<file path="config.mk">
export PLATFORM = asap7
export DESIGN_NAME = vga_timing
export DESIGN_NICKNAME = d
export VERILOG_FILES = /design/src/rtl/vga_timing_pkg.sv /design/src/rtl/vga_pattern.sv /design/src/rtl/vga_timing.sv
export SDC_FILE = /design/constraint.sdc
export NUM_CORES = 1
export LEC_CHECK = 0
export BUFFER_PORTS_ARGS = -buffer_cell BUFx2_ASAP7_75t_R
export CAP_MARGIN = 40
export CELL_PAD_IN_SITES_DETAIL_PLACEMENT = 0
export CELL_PAD_IN_SITES_GLOBAL_PLACEMENT = 2
export CORE_MARGIN = 1
export CORE_UTILIZATION = 41
export CORNER = TC
export DETAILED_ROUTE_END_ITERATION = 7
export GPL_TIMING_DRIVEN = 0
export PLACE_DENSITY_LB_ADDON = 0.12
export SLEW_MARGIN = 40
export SYNTH_ARGS = -nofsm -noshare
export SYNTH_HDL_FRONTEND = slang
export SYNTH_HIERARCHICAL = 1
export SYNTH_MINIMUM_KEEP_SIZE = 0
export SYNTH_SLANG_ARGS = --single-unit
</file>
<file path="constraint.sdc">
# times in ps, capacitances in fF
create_clock -name clock_in -period 490 [get_ports clock_in]
set_input_delay 24.5 -clock clock_in [delete_from_list [all_inputs] [get_ports clock_in]]
set_output_delay 24.5 -clock clock_in [all_outputs]
set_load 0.5 [all_outputs]
</file>
<file path="src/rtl/vga_timing_pkg.sv">
// Shared constants for the 640x480@60 raster generator: default timings,
// counter width and the colour-bar palette.
package vga_timing_pkg;

    localparam int CNT_W = 10;

    localparam int H_ACTIVE_DEF = 640;
    localparam int H_FP_DEF     = 16;
    localparam int H_SYNC_DEF   = 96;
    localparam int H_BP_DEF     = 48;
    localparam int V_ACTIVE_DEF = 480;
    localparam int V_FP_DEF     = 10;
    localparam int V_SYNC_DEF   = 2;
    localparam int V_BP_DEF     = 33;

    function automatic int total(input int active, input int fp, input int sync, input int bp);
        return active + fp + sync + bp;
    endfunction

    localparam int H_TOTAL_DEF = total(H_ACTIVE_DEF, H_FP_DEF, H_SYNC_DEF, H_BP_DEF);
    localparam int V_TOTAL_DEF = total(V_ACTIVE_DEF, V_FP_DEF, V_SYNC_DEF, V_BP_DEF);

    localparam logic [11:0] C_WHITE   = 12'hFFF;
    localparam logic [11:0] C_YELLOW  = 12'hFF0;
    localparam logic [11:0] C_CYAN    = 12'h0FF;
    localparam logic [11:0] C_GREEN   = 12'h0F0;
    localparam logic [11:0] C_MAGENTA = 12'hF0F;
    localparam logic [11:0] C_RED     = 12'hF00;
    localparam logic [11:0] C_BLUE    = 12'h00F;
    localparam logic [11:0] C_BLACK   = 12'h000;

    // Index 0 is the leftmost bar.
    localparam logic [7:0][11:0] BAR_PALETTE = {C_BLACK, C_BLUE, C_RED, C_MAGENTA,
                                                C_GREEN, C_CYAN, C_YELLOW, C_WHITE};

endpackage

</file>
<file path="src/rtl/vga_pattern.sv">
// Combinational colour-bar lookup: eight equal-width vertical bars across the
// active line, forced to black outside the visible area.
module vga_pattern
    import vga_timing_pkg::*;
#(
    parameter int H_ACTIVE = H_ACTIVE_DEF
) (
    input  logic [CNT_W-1:0] x,
    input  logic             de,
    output logic [11:0]      rgb
);

    localparam logic [CNT_W-1:0] BAR_W = CNT_W'(H_ACTIVE / 8);

    logic [2:0] bar;

    always_comb begin
        bar = 3'(x / BAR_W);
        rgb = de ? BAR_PALETTE[bar] : 12'h000;
    end

endmodule

</file>
<file path="src/rtl/vga_timing.sv">
// Free-running raster timing generator; all outputs are one registered stage
// behind the (hc, vc) counters. Define VGA_TIMING_PATTERN_EN for colour bars on rgb.
module vga_timing
    import vga_timing_pkg::*;
#(
    parameter int   H_ACTIVE  = H_ACTIVE_DEF,
    parameter int   H_FP      = H_FP_DEF,
    parameter int   H_SYNC    = H_SYNC_DEF,
    parameter int   H_BP      = H_BP_DEF,
    parameter int   V_ACTIVE  = V_ACTIVE_DEF,
    parameter int   V_FP      = V_FP_DEF,
    parameter int   V_SYNC    = V_SYNC_DEF,
    parameter int   V_BP      = V_BP_DEF,
    parameter logic HSYNC_POL = 1'b0,
    parameter logic VSYNC_POL = 1'b0
) (
    input  logic             clock_in,
    input  logic             reset_n,
    output logic             hsync,
    output logic             vsync,
    output logic             de,
    output logic [CNT_W-1:0] x,
    output logic [CNT_W-1:0] y,
    output logic             frame_start,
    output logic             line_start,
    output logic [11:0]      rgb
);

    localparam int H_TOTAL = total(H_ACTIVE, H_FP, H_SYNC, H_BP);
    localparam int V_TOTAL = total(V_ACTIVE, V_FP, V_SYNC, V_BP);

    if (H_TOTAL > (1 << CNT_W) || V_TOTAL > (1 << CNT_W)) begin : g_size_check
        $error("vga_timing: H_TOTAL/V_TOTAL exceed the 10-bit counter range");
    end

    // One extra bit so a sync window ending exactly at 1024 still compares correctly.
    localparam logic [CNT_W-1:0] H_LAST = CNT_W'(H_TOTAL - 1);
    localparam logic [CNT_W-1:0] V_LAST = CNT_W'(V_TOTAL - 1);
    localparam logic [CNT_W:0]   H_ACT  = (CNT_W+1)'(H_ACTIVE);
    localparam logic [CNT_W:0]   V_ACT  = (CNT_W+1)'(V_ACTIVE);
    localparam logic [CNT_W:0]   HS_BEG = (CNT_W+1)'(H_ACTIVE + H_FP);
    localparam logic [CNT_W:0]   HS_END = (CNT_W+1)'(H_ACTIVE + H_FP + H_SYNC);
    localparam logic [CNT_W:0]   VS_BEG = (CNT_W+1)'(V_ACTIVE + V_FP);
    localparam logic [CNT_W:0]   VS_END = (CNT_W+1)'(V_ACTIVE + V_FP + V_SYNC);

    logic [CNT_W-1:0] hc, vc;
    logic [CNT_W:0]   hc_x, vc_x;
    logic             de_n, hs_act, vs_act;

    always_ff @(posedge clock_in or negedge reset_n) begin
        if (!reset_n) begin
            hc <= '0;
            vc <= '0;
        end else if (hc == H_LAST) begin
            hc <= '0;
            vc <= (vc == V_LAST) ? '0 : vc + 1'b1;
        end else begin
            hc <= hc + 1'b1;
        end
    end

    always_comb begin
        hc_x   = {1'b0, hc};
        vc_x   = {1'b0, vc};
        de_n   = (hc_x < H_ACT) && (vc_x < V_ACT);
        hs_act = (hc_x >= HS_BEG) && (hc_x < HS_END);
        vs_act = (vc_x >= VS_BEG) && (vc_x < VS_END);
    end

    always_ff @(posedge clock_in or negedge reset_n) begin
        if (!reset_n) begin
            hsync       <= ~HSYNC_POL;
            vsync       <= ~VSYNC_POL;
            de          <= 1'b0;
            x           <= '0;
            y           <= '0;
            frame_start <= 1'b0;
            line_start  <= 1'b0;
        end else begin
            hsync       <= hs_act ? HSYNC_POL : ~HSYNC_POL;
            vsync       <= vs_act ? VSYNC_POL : ~VSYNC_POL;
            de          <= de_n;
            x           <= hc;
            y           <= vc;
            frame_start <= (hc == '0) && (vc == '0);
            line_start  <= (hc == '0);
        end
    end

`ifdef VGA_TIMING_PATTERN_EN
    logic [11:0] rgb_n;

    vga_pattern #(.H_ACTIVE(H_ACTIVE)) u_pattern (
        .x   (hc),
        .de  (de_n),
        .rgb (rgb_n)
    );

    always_ff @(posedge clock_in or negedge reset_n) begin
        if (!reset_n) rgb <= 12'h000;
        else          rgb <= rgb_n;
    end
`else
    assign rgb = 12'h000;
`endif

endmodule

</file>
* Word level (Yosys, flattened, before mapping)
Cells that the tools add are included.
Operators by class: equality and inequality tests 2, $lt $le $gt $ge 6, multiplexer cells 4, reduce and logical (&&, ||, !) cells 6, add/sub/neg operators 2
Operator list (number):
- adder 10 x 1 -> 10 bit (second input constant) | 2
- == test 10 bit (second input constant) | 2
- zero test 10 bit | 2
- less-than comparator 10 bit (second input constant) | 2
- less-than comparator 10 x 9 -> 1 bit (second input constant) | 2
- 2-to-1 mux 10 bit | 2
- greater-or-equal comparator 10 bit (second input constant) | 1
- greater-or-equal comparator 10 x 9 -> 1 bit (second input constant) | 1
- logical AND 1 bit | 4
- 2-to-1 mux 1 bit | 2
Storage, ports and cells: input bits 2, bits in registers 45, output and inout bits 37, word-level logic and storage cells 29

* Longest topological paths before layout
Gate-level depths: netlist (run 1).
word-level depth 3, gate-level depth with buffers 6, depth with buffers taken out 4

* Worst setup path before layout (run 1)
Ideal clock, no wire load.
path type reg2reg, start reg hc[0], end reg vc[3], data required time 463.1 ps, arrival 266.7 ps, buffers on the path 1, cell stages (with the launch flop) 6, setup time 26.9 ps, slack 196.3 ps, period minus slack after synthesis 293.7 ps, cells stage by stage DFFASRHQNx1 > OR5x1 > OR5x1 > BUFx6f > OR4x1 > OAI21x1
On the way: word-level cells in the longest chain between the ends 1
Ends and longest elaborated chain:
- start: declaration | line vga_timing.sv:46 | logic [CNT_W-1:0] hc, vc;
- start signal: assignment | line vga_timing.sv:58 | hc <= hc + 1'b1;
- == test 10 bit | line vga_timing.sv:54 | end else if (hc == H_LAST) begin
- end signal: assignment | line vga_timing.sv:56 | vc <= (vc == V_LAST) ? '0 : vc + 1'b1;
- end: declaration | line vga_timing.sv:46
Every way passes these cells. A chain may end at the register's enable or synchronous reset.

* Worst setup path in the final report (run 1)
Same ends and word-level chain as after synthesis.

==> load_flow_metrics.sql, run 1 <==
INSERT INTO impl_metrics (metric_group, metric, value, unit) VALUES
('floorplanning', 'core_region_area', '66.05', 'µm²'),
('final_layout', 'num_antenna_cells', '0', ''),
('synth', 'ys_async_sr_fraction', '100.0', '%'),
('sta', 'max_slew_margin', '79.78', '%'),
('worst_setup_path', 'type_of_the_worst_setup_path', 'reg -> reg', ''),
('worst_setup_path', 'timing.critical_path.slowest_stage_cell', 'DFFASRHQNx1', ''),
('worst_setup_path', 'worstPathCellList', 'OR5x1 -> OR5x1 -> BUFx6f -> OR4x1 -> OAI21x1', ''),
('clocking', 'clock_buffer_count_from_cts', '5', ''),
('sta', 'largest_clock_skew_in_the_final_design', '5.491', 'ps'),
('worst_setup_path', 'arrival', '351', 'ps'),
('final_layout', 'multiInputGateArea', '7.261', 'µm²'),
('sta', 'setup_tns', '0', 'ps'),
('grt', 'highest_utilization_routing_layer_at_the_global_route_stage', 'M2', ''),
('placement', 'placed_cells_incl_taps', '317', ''),
('worst_setup_path', 'cpPeakStageDelay', '88', 'ps'),
('grt', 'globalRoutem4Util', '2.684', '%'),
('floorplanning', 'placementRows', '30', ''),
('floorplanning', 'floorplan.die.width', '10.21', 'µm'),
('sta', 'unrepaired_setup_endpoints_after_global_routing', 'no', ''),
('final_layout', 'final.fill_count', '374', ''),
('final_layout', 'final_area', '34.98', 'µm²'),
('sta', 'hold_viol_final', '0', ''),
('grt', 'gr_util_m2', '11.33', '%'),
('outcome', 'outcome', 'finished clean', ''),
('detailed_routing', 'drt_first_iter_violations', '20', ''),
('power', 'vdd_ir_drop_max', '1.125', 'mV'),
('floorplanning', 'die-area', '104.3', 'µm²'),
('detailed_routing', 'wl', '409', 'µm'),
('grt', 'overflow_left_after_global_routing', '0', ''),
('synth', 'postSynthRegisterBits', '45', ''),
('clocking', 'cts.htree.levels', '2', ''),
('final_layout', 'regArea', '17.06', 'µm²'),
('final_layout', 'syn_to_final_growth', '26.46', '%'),
('sta', 'worst_slew_pin_slew', '64.69', 'ps'),
('placement', 'finalWeightedCongestion', '0.5336', ''),
('detailed_routing', 'dr.pass1.iters', '2', ''),
('worst_setup_path', 'end_kind', 'flop', ''),
('synth', 'synth_area_per_cell', '0.1590', 'µm²'),
('sta', 'timing.final.crit_share', '64.57', '%'),
('final_layout', 'layout-drive-gt1-share', '26.97', '%'),
('sta', 'maxSlewViolCount', '0', ''),
('floorplanning', 'fp.dieH', '10.21', 'µm'),
('placement', 'placement.io_buffers', '26', ''),
('sta', 'fin_worst_hold_slack', '7.058', 'ps'),
('synth', 'synthesis.area', '27.66', 'µm²'),
('grt', 'gr-usage-m3', '9.673', '%'),
('grt', 'grt_util_all_layers', '5.227', '%'),
('clocking', 'cts-root-buf', 'BUFx2', ''),
('placement', 'placement.setup.worst_slack', '177.2', 'ps'),
('worst_setup_path', 'timing.critical_path.required', '524', 'ps'),
('detailed_routing', 'drt.antenna.violating_nets', '0', ''),
('sta', 'setup-violations-final', '0', ''),
('power', 'pwr_density_cell', '3519', 'mW/mm²'),
('floorplanning', 'floorplan.initialDensity', '41.88', '%'),
('floorplanning', 'ios', '39', ''),
('clocking', 'tritoncts_clock_tree', 'built', ''),
('worst_setup_path', 'rrSetupSlack', '174', 'ps'),
('clocking', 'cts_max_path_buffers', '2', ''),
('power', 'pnr_total_power', '0.1231', 'mW'),
('grt', 'grt_max_degree', '18', ''),
('synth', 'synthesis.yosys.warnings', '32', ''),
('detailed_routing', 'routed_length_per_instance', '1.251', 'µm'),
('synth', 'synth_sequential_area_ratio', '61.68', '%'),
('clocking', 'cts_sinks', '45', ''),
('clocking', 'cts.clk_slew.worst_paths', '38', 'ps'),
('synth', 'syn_inst', '174', ''),
('final_layout', 'fin_util', '52.96', '%'),
('worst_setup_path', 'worst_setup_path_start_kind', 'flop', ''),
('synth', 'synth_cell_type_count', '27', ''),
('worst_setup_path', 'critPathMostFrequentCell', 'OR5x1', ''),
('sta', 'worst_setup_slack_after_layout', '173.6', 'ps');
## cells by family after synthesis
kind of cell	Yosys count	synth area share [%]
buf+inv	62	11.76
flops	45	61.68
other cells	2	0.3163
simple gates	42	15.34
compound gates	13	5.061
xor+xnor	10	5.851
## what timing repair did
item	4_1_cts	5_1_grt
hold buffers	3	0
setup buffers	0	0
endpoints found under the hold margin	13	0
## state kept, by name (all words and copies together) (netlist names)
| name | cells |
|---|---|
| de | 1 |
| frame_start | 1 |
| hc | 10 |
| hsync | 1 |
| line_start | 1 |
| vc | 10 |
| vsync | 1 |
| x | 10 |
| y | 10 |
## worst reg2reg max path, delay by kind of cell, from the launching register on
family	cells	stage delay, ps
buffers and inverters	1	33
flip-flops	1	88
AND/OR/NAND/NOR	3	167
AO/OA/AOI/OAI	1	10
## final cells by class
| class | count | share of cell area, % |
|---|---|---|
| Buffer | 16 | 3.543 |
| Clock buffer | 7 | 1.751 |
| Inverter | 46 | 5.752 |
| Multi-Input combinational cell | 65 | 20.76 |
| Sequential cell | 45 | 48.77 |
| Tap cell | 60 | 5.002 |
| Tie cell | 57 | 7.128 |
| Timing Repair Buffer | 31 | 7.295 |
## where the power goes
group / internal [mW] / switching [mW] / total, mW
clock: 0.0193 / 0.0316 / 0.0508
combinational: 0.00263 / 0.00542 / 0.00807
sequential: 0.0641 / 0 / 0.0641
total: 0.0861 / 0.0370 / 0.123
## cells in the mapped netlist, types with 2 or more instances
| master | instances | area share [%] |
|---|---|---|
| OR4x1 | 6 | 2.2 |
| OR2x2 | 2 | 0.63 |
| DFFASRHQNx1 | 45 | 62 |
| OAI21x1 | 4 | 1.7 |
| XNOR2x2 | 8 | 4.6 |
| AND3x1 | 4 | 1.3 |
| AND5x1 | 2 | 0.84 |
| BUFx2 | 15 | 4.0 |
| NOR3x1 | 2 | 1.2 |
| OR5x1 | 5 | 2.1 |
| AND2x2 | 4 | 1.3 |
| AO21x1 | 5 | 1.6 |
| AND4x1 | 4 | 1.5 |
| NOR2x1 | 4 | 1.3 |
| OR3x1 | 7 | 2.2 |
| INVx1 | 46 | 7.3 |
## layer usage
metal,up-vias,part of all wire [%],wire length (µm)
M3,76,47,191
M6,0,0,0
M4,27,11,43
M2,900,37,152
M1,654,-,-
M5,0,5.4,22
M7,-,0,0
## worst paths after layout
kind                              startpoint                end  cells past startpoint
hold reg to reg            vc[8]$_DFFE_PN0P_     y[8]$_DFF_PN0_                      1
hold / removal                       reset_n    hc[3]$_DFF_PN0_                      4
setup reg to reg             hc[0]$_DFF_PN0_  vc[3]$_DFFE_PN0P_                      5
setup / recovery             hc[0]$_DFF_PN0_  vc[3]$_DFFE_PN0P_                      5
max in group asynchronous            reset_n  vc[8]$_DFFE_PN0P_                      5
min in group clock_in      vc[8]$_DFFE_PN0P_     y[8]$_DFF_PN0_                      1
Note: power is estimated with default switching activity, not from simulation.
==> run 2: changes to the inputs <==
--- a/config.mk
+++ b/config.mk
@@ -10,7 +10,7 @@
 export CELL_PAD_IN_SITES_DETAIL_PLACEMENT = 0
 export CELL_PAD_IN_SITES_GLOBAL_PLACEMENT = 2
 export CORE_MARGIN = 1
-export CORE_UTILIZATION = 41
+export CORE_UTILIZATION = 38
 export CORNER = TC
 export DETAILED_ROUTE_END_ITERATION = 7
 export GPL_TIMING_DRIVEN = 0
==> constraint.sdc (replaced) <==
# times in ps, capacitances in fF
create_clock -name clock_in -period 300 [get_ports clock_in]
set_input_delay 15 -clock clock_in [delete_from_list [all_inputs] [get_ports clock_in]]
set_output_delay 15 -clock clock_in [all_outputs]
set_load 0.5 [all_outputs]
==> run 2 against run 1 <==
Fmax increased by 8.1%. Combinational power increased by 70%. Global-route usage shrank 0.095 points. Critical endpoint is now vc[1]$_DFFE_PN0P_. Setup slack worse by 170 ps. Largest power group unchanged. Total power up 65%. Final cell count increased by 3.1%. Count of clock-buffer cells in the layout is the same. Largest cell class unchanged. Non-clock buffer count is 8 higher. Sequential share of layout area decreased by 1.1 points. First-iteration DRC count up 130%.
==> load_flow_metrics.sql, run 2 (synthesis gave the netlist of run 1 again) <==
INSERT INTO impl_metrics (metric_group, metric, value, unit) VALUES
('outcome', 'outcome', 'finished clean', ''),
('final_layout', 'syn_to_final_growth', '29.47', '%'),
('detailed_routing', 'drc_errors', '0', ''),
('floorplanning', 'floorplan.die.width', '10.53', 'µm'),
('power', 'vdd_ir_drop_max', '1.430', 'mV'),
('worst_setup_path', 'timing.critical_path.from', 'hc[3]$_DFF_PN0_', ''),
('placement', 'placed_area', '34.23', 'µm²'),
('worst_setup_path', 'type_of_the_worst_setup_path', 'reg -> reg', ''),
('floorplanning', 'fp.dieH', '10.53', 'µm'),
('worst_setup_path', 'source_of_the_worst_register_to_register_timing_path', 'hc[3]$_DFF_PN0_', ''),
('clocking', 'cts.clk_slew.worst_paths', '38', 'ps'),
('detailed_routing', 'routed_length_per_instance', '1.318', 'µm'),
('floorplanning', 'ios', '39', ''),
('worst_setup_path', 'cp_max_fo', '6', ''),
('clocking', 'cts_max_path_buffers', '2', ''),
('clocking', 'tritoncts_clock_tree', 'built', ''),
('detailed_routing', 'dr.pass1.iters', '3', ''),
('final_layout', 'final_nets', '277', ''),
('worst_setup_path', 'timing.reg2reg.worst_path_depth', '6', ''),
('worst_setup_path', 'worstReg2RegEnd', 'vc[1]$_DFFE_PN0P_', ''),
('sta', 'largest_clock_skew_in_the_final_design', '5.676', 'ps'),
('clocking', 'cts-root-buf', 'BUFx2', ''),
('worst_setup_path', 'worst_setup_path_start_kind', 'flop', ''),
('power', 'total_leakage_power', '26.75', 'nW'),
('detailed_routing', 'drt.antenna.violating_nets', '0', ''),
('sta', 'max_slew_margin', '80.04', '%'),
('sta', 'hold_viol_final', '0', ''),
('placement', 'placement.setup.worst_slack', '-13.25', 'ps'),
('placement', 'dpl.hpwl', '330', 'µm'),
('sta', 'fin_crit', '292.8', 'ps'),
('final_layout', 'most_frequent_cells_in_the_layout', 'BUFx2, INVx1, DFFASRHQNx1, TIEHIx1, TIELOx1', ''),
('worst_setup_path', 'timing.critical_path.required', '337', 'ps'),
('grt', 'grt_max_degree', '19', ''),
('clocking', 'clock_buffer_count_from_cts', '5', ''),
('grt', 'first_pass_grt_wire_length', '714', 'µm'),
('placement', 'finalWeightedCongestion', '0.4907', ''),
('final_layout', 'most_common_cell_after_layout_fill_and_taps_aside', 'BUFx2', ''),
('sta', 'worst_setup_slack_after_layout', '7.245', 'ps'),
('worst_setup_path', 'rrSetupSlack', '7', 'ps'),
('grt', 'grt_pass1_vias', '1500', ''),
('clocking', 'clock_insertion_delay_at_the_later_pin_of_the_skew_report', '55', 'ps'),
('floorplanning', 'die-area', '110.9', 'µm²'),
('flow_run', 'drv.max_cap_violation_count', '0', ''),
('clocking', 'cts_sinks', '45', ''),
('sta', 'unrepaired_setup_endpoints_after_global_routing', 'yes', ''),
('worst_setup_path', 'end_kind', 'flop', ''),
('floorplanning', 'core_region_area', '70.96', 'µm²'),
('detailed_routing', 'drt_first_iter_violations', '45', ''),
('grt', 'grt_util_all_layers', '5.131', '%'),
('final_layout', 'layout-drive-gt1-share', '29.09', '%'),
('detailed_routing', 'wl', '444', 'µm'),
('sta', 'worst_slew_pin_slew', '63.89', 'ps'),
('clocking', 'cts.htree.levels', '2', ''),
('grt', 'overflow_left_after_global_routing', '0', ''),
('final_layout', 'num_antenna_cells', '0', ''),
('min_path', 'path_category_of_the_worst_min_delay_check', 'in -> async', ''),
('final_layout', 'final_area', '35.81', 'µm²'),
('sta', 'maxSlewViolCount', '0', ''),
('sta', 'setup-violations-final', '0', ''),
('floorplanning', 'floorplan.initialDensity', '38.98', '%'),
('placement', 'placement.io_buffers', '26', ''),
('floorplanning', 'placementRows', '31', ''),
('detailed_routing', 'drt-vias-per-instance', '5.101', ''),
('sta', 'timing.final.crit_share', '97.59', '%'),
('sta', 'max_freq', '3416', 'MHz'),
('power', 'pwr_density_cell', '5657', 'mW/mm²'),
('worst_setup_path', 'arrival', '330', 'ps'),
('detailed_routing', 'vias', '1719', '');
run 2: per-layer routing:
layer,up-vias,track usage (%),wire length [µm]
M1,669,-,-
M2,949,11.00,179
M3,73,10.01,214
M4,28,1.984,28
M5,0,2.218,22
M6,0,0,0
M7,-,0,0
run 2: stage by stage:
stage / hold slack (ps) / TNS, ps / utilization, % / power, mW / instances
2_1_floorplan: -11.67 / 0 / - / 0.1158 / 229
3_3_place_gp: 61.40 / -19.30 / 47.59 / 0.1194 / 317
3_5_place_dp: 22.07 / -18.21 / 48.24 / 0.1214 / 319
4_1_cts: 13.24 / 0 / 49.89 / 0.2037 / 333
5_1_grt: 14.91 / -2.380 / 50.46 / 0.2101 / 337
6_report: 13.37 / 0 / 50.46 / 0.2026 / 337
run 2: critical path: stages (launching register included):
cell         delay, ps
DFFASRHQNx1         75
OR5x1               51
OR5x1               66
BUFx6f              30
BUFx3               18
NOR2x1              10
XNOR2x2             25
run 2: how the worst max path moves through the flow:
stage	endpoint	slack (ps)
after CTS	vc[3]$_DFFE_PN0P_	5
after global placement	vc[3]$_DFFE_PN0P_	-14
after global routing	vc[2]$_DFFE_PN0P_	-2
final	vc[1]$_DFFE_PN0P_	7
after floorplan	vc[3]$_DFFE_PN0P_	6
after detailed placement	vc[3]$_DFFE_PN0P_	-13
run 2: power breakdown:
group          internal (mW)  total, mW  switching, mW
clock network         0.0315     0.0842         0.0527
registers              0.105      0.105              0
logic                0.00459     0.0137        0.00905
run 2: cell type report:
cell class	count	area, µm²
sequential	45	17.06
tap	62	1.808
buffer	16	1.239
fill	412	35.15
multi-input combinational	65	7.261
tie	57	2.493
inverter	46	2.012
timing repair buffer	39	3.324
clock buffer	7	0.6124
run 2: repair_timing:
action,in CTS,in global routing
hold buffers,4,0
setup buffers,3,4
pin swaps,1,3
endpoints found under the setup margin,5,1
endpoints found under the hold margin,26,0
gates resized for setup,0,3
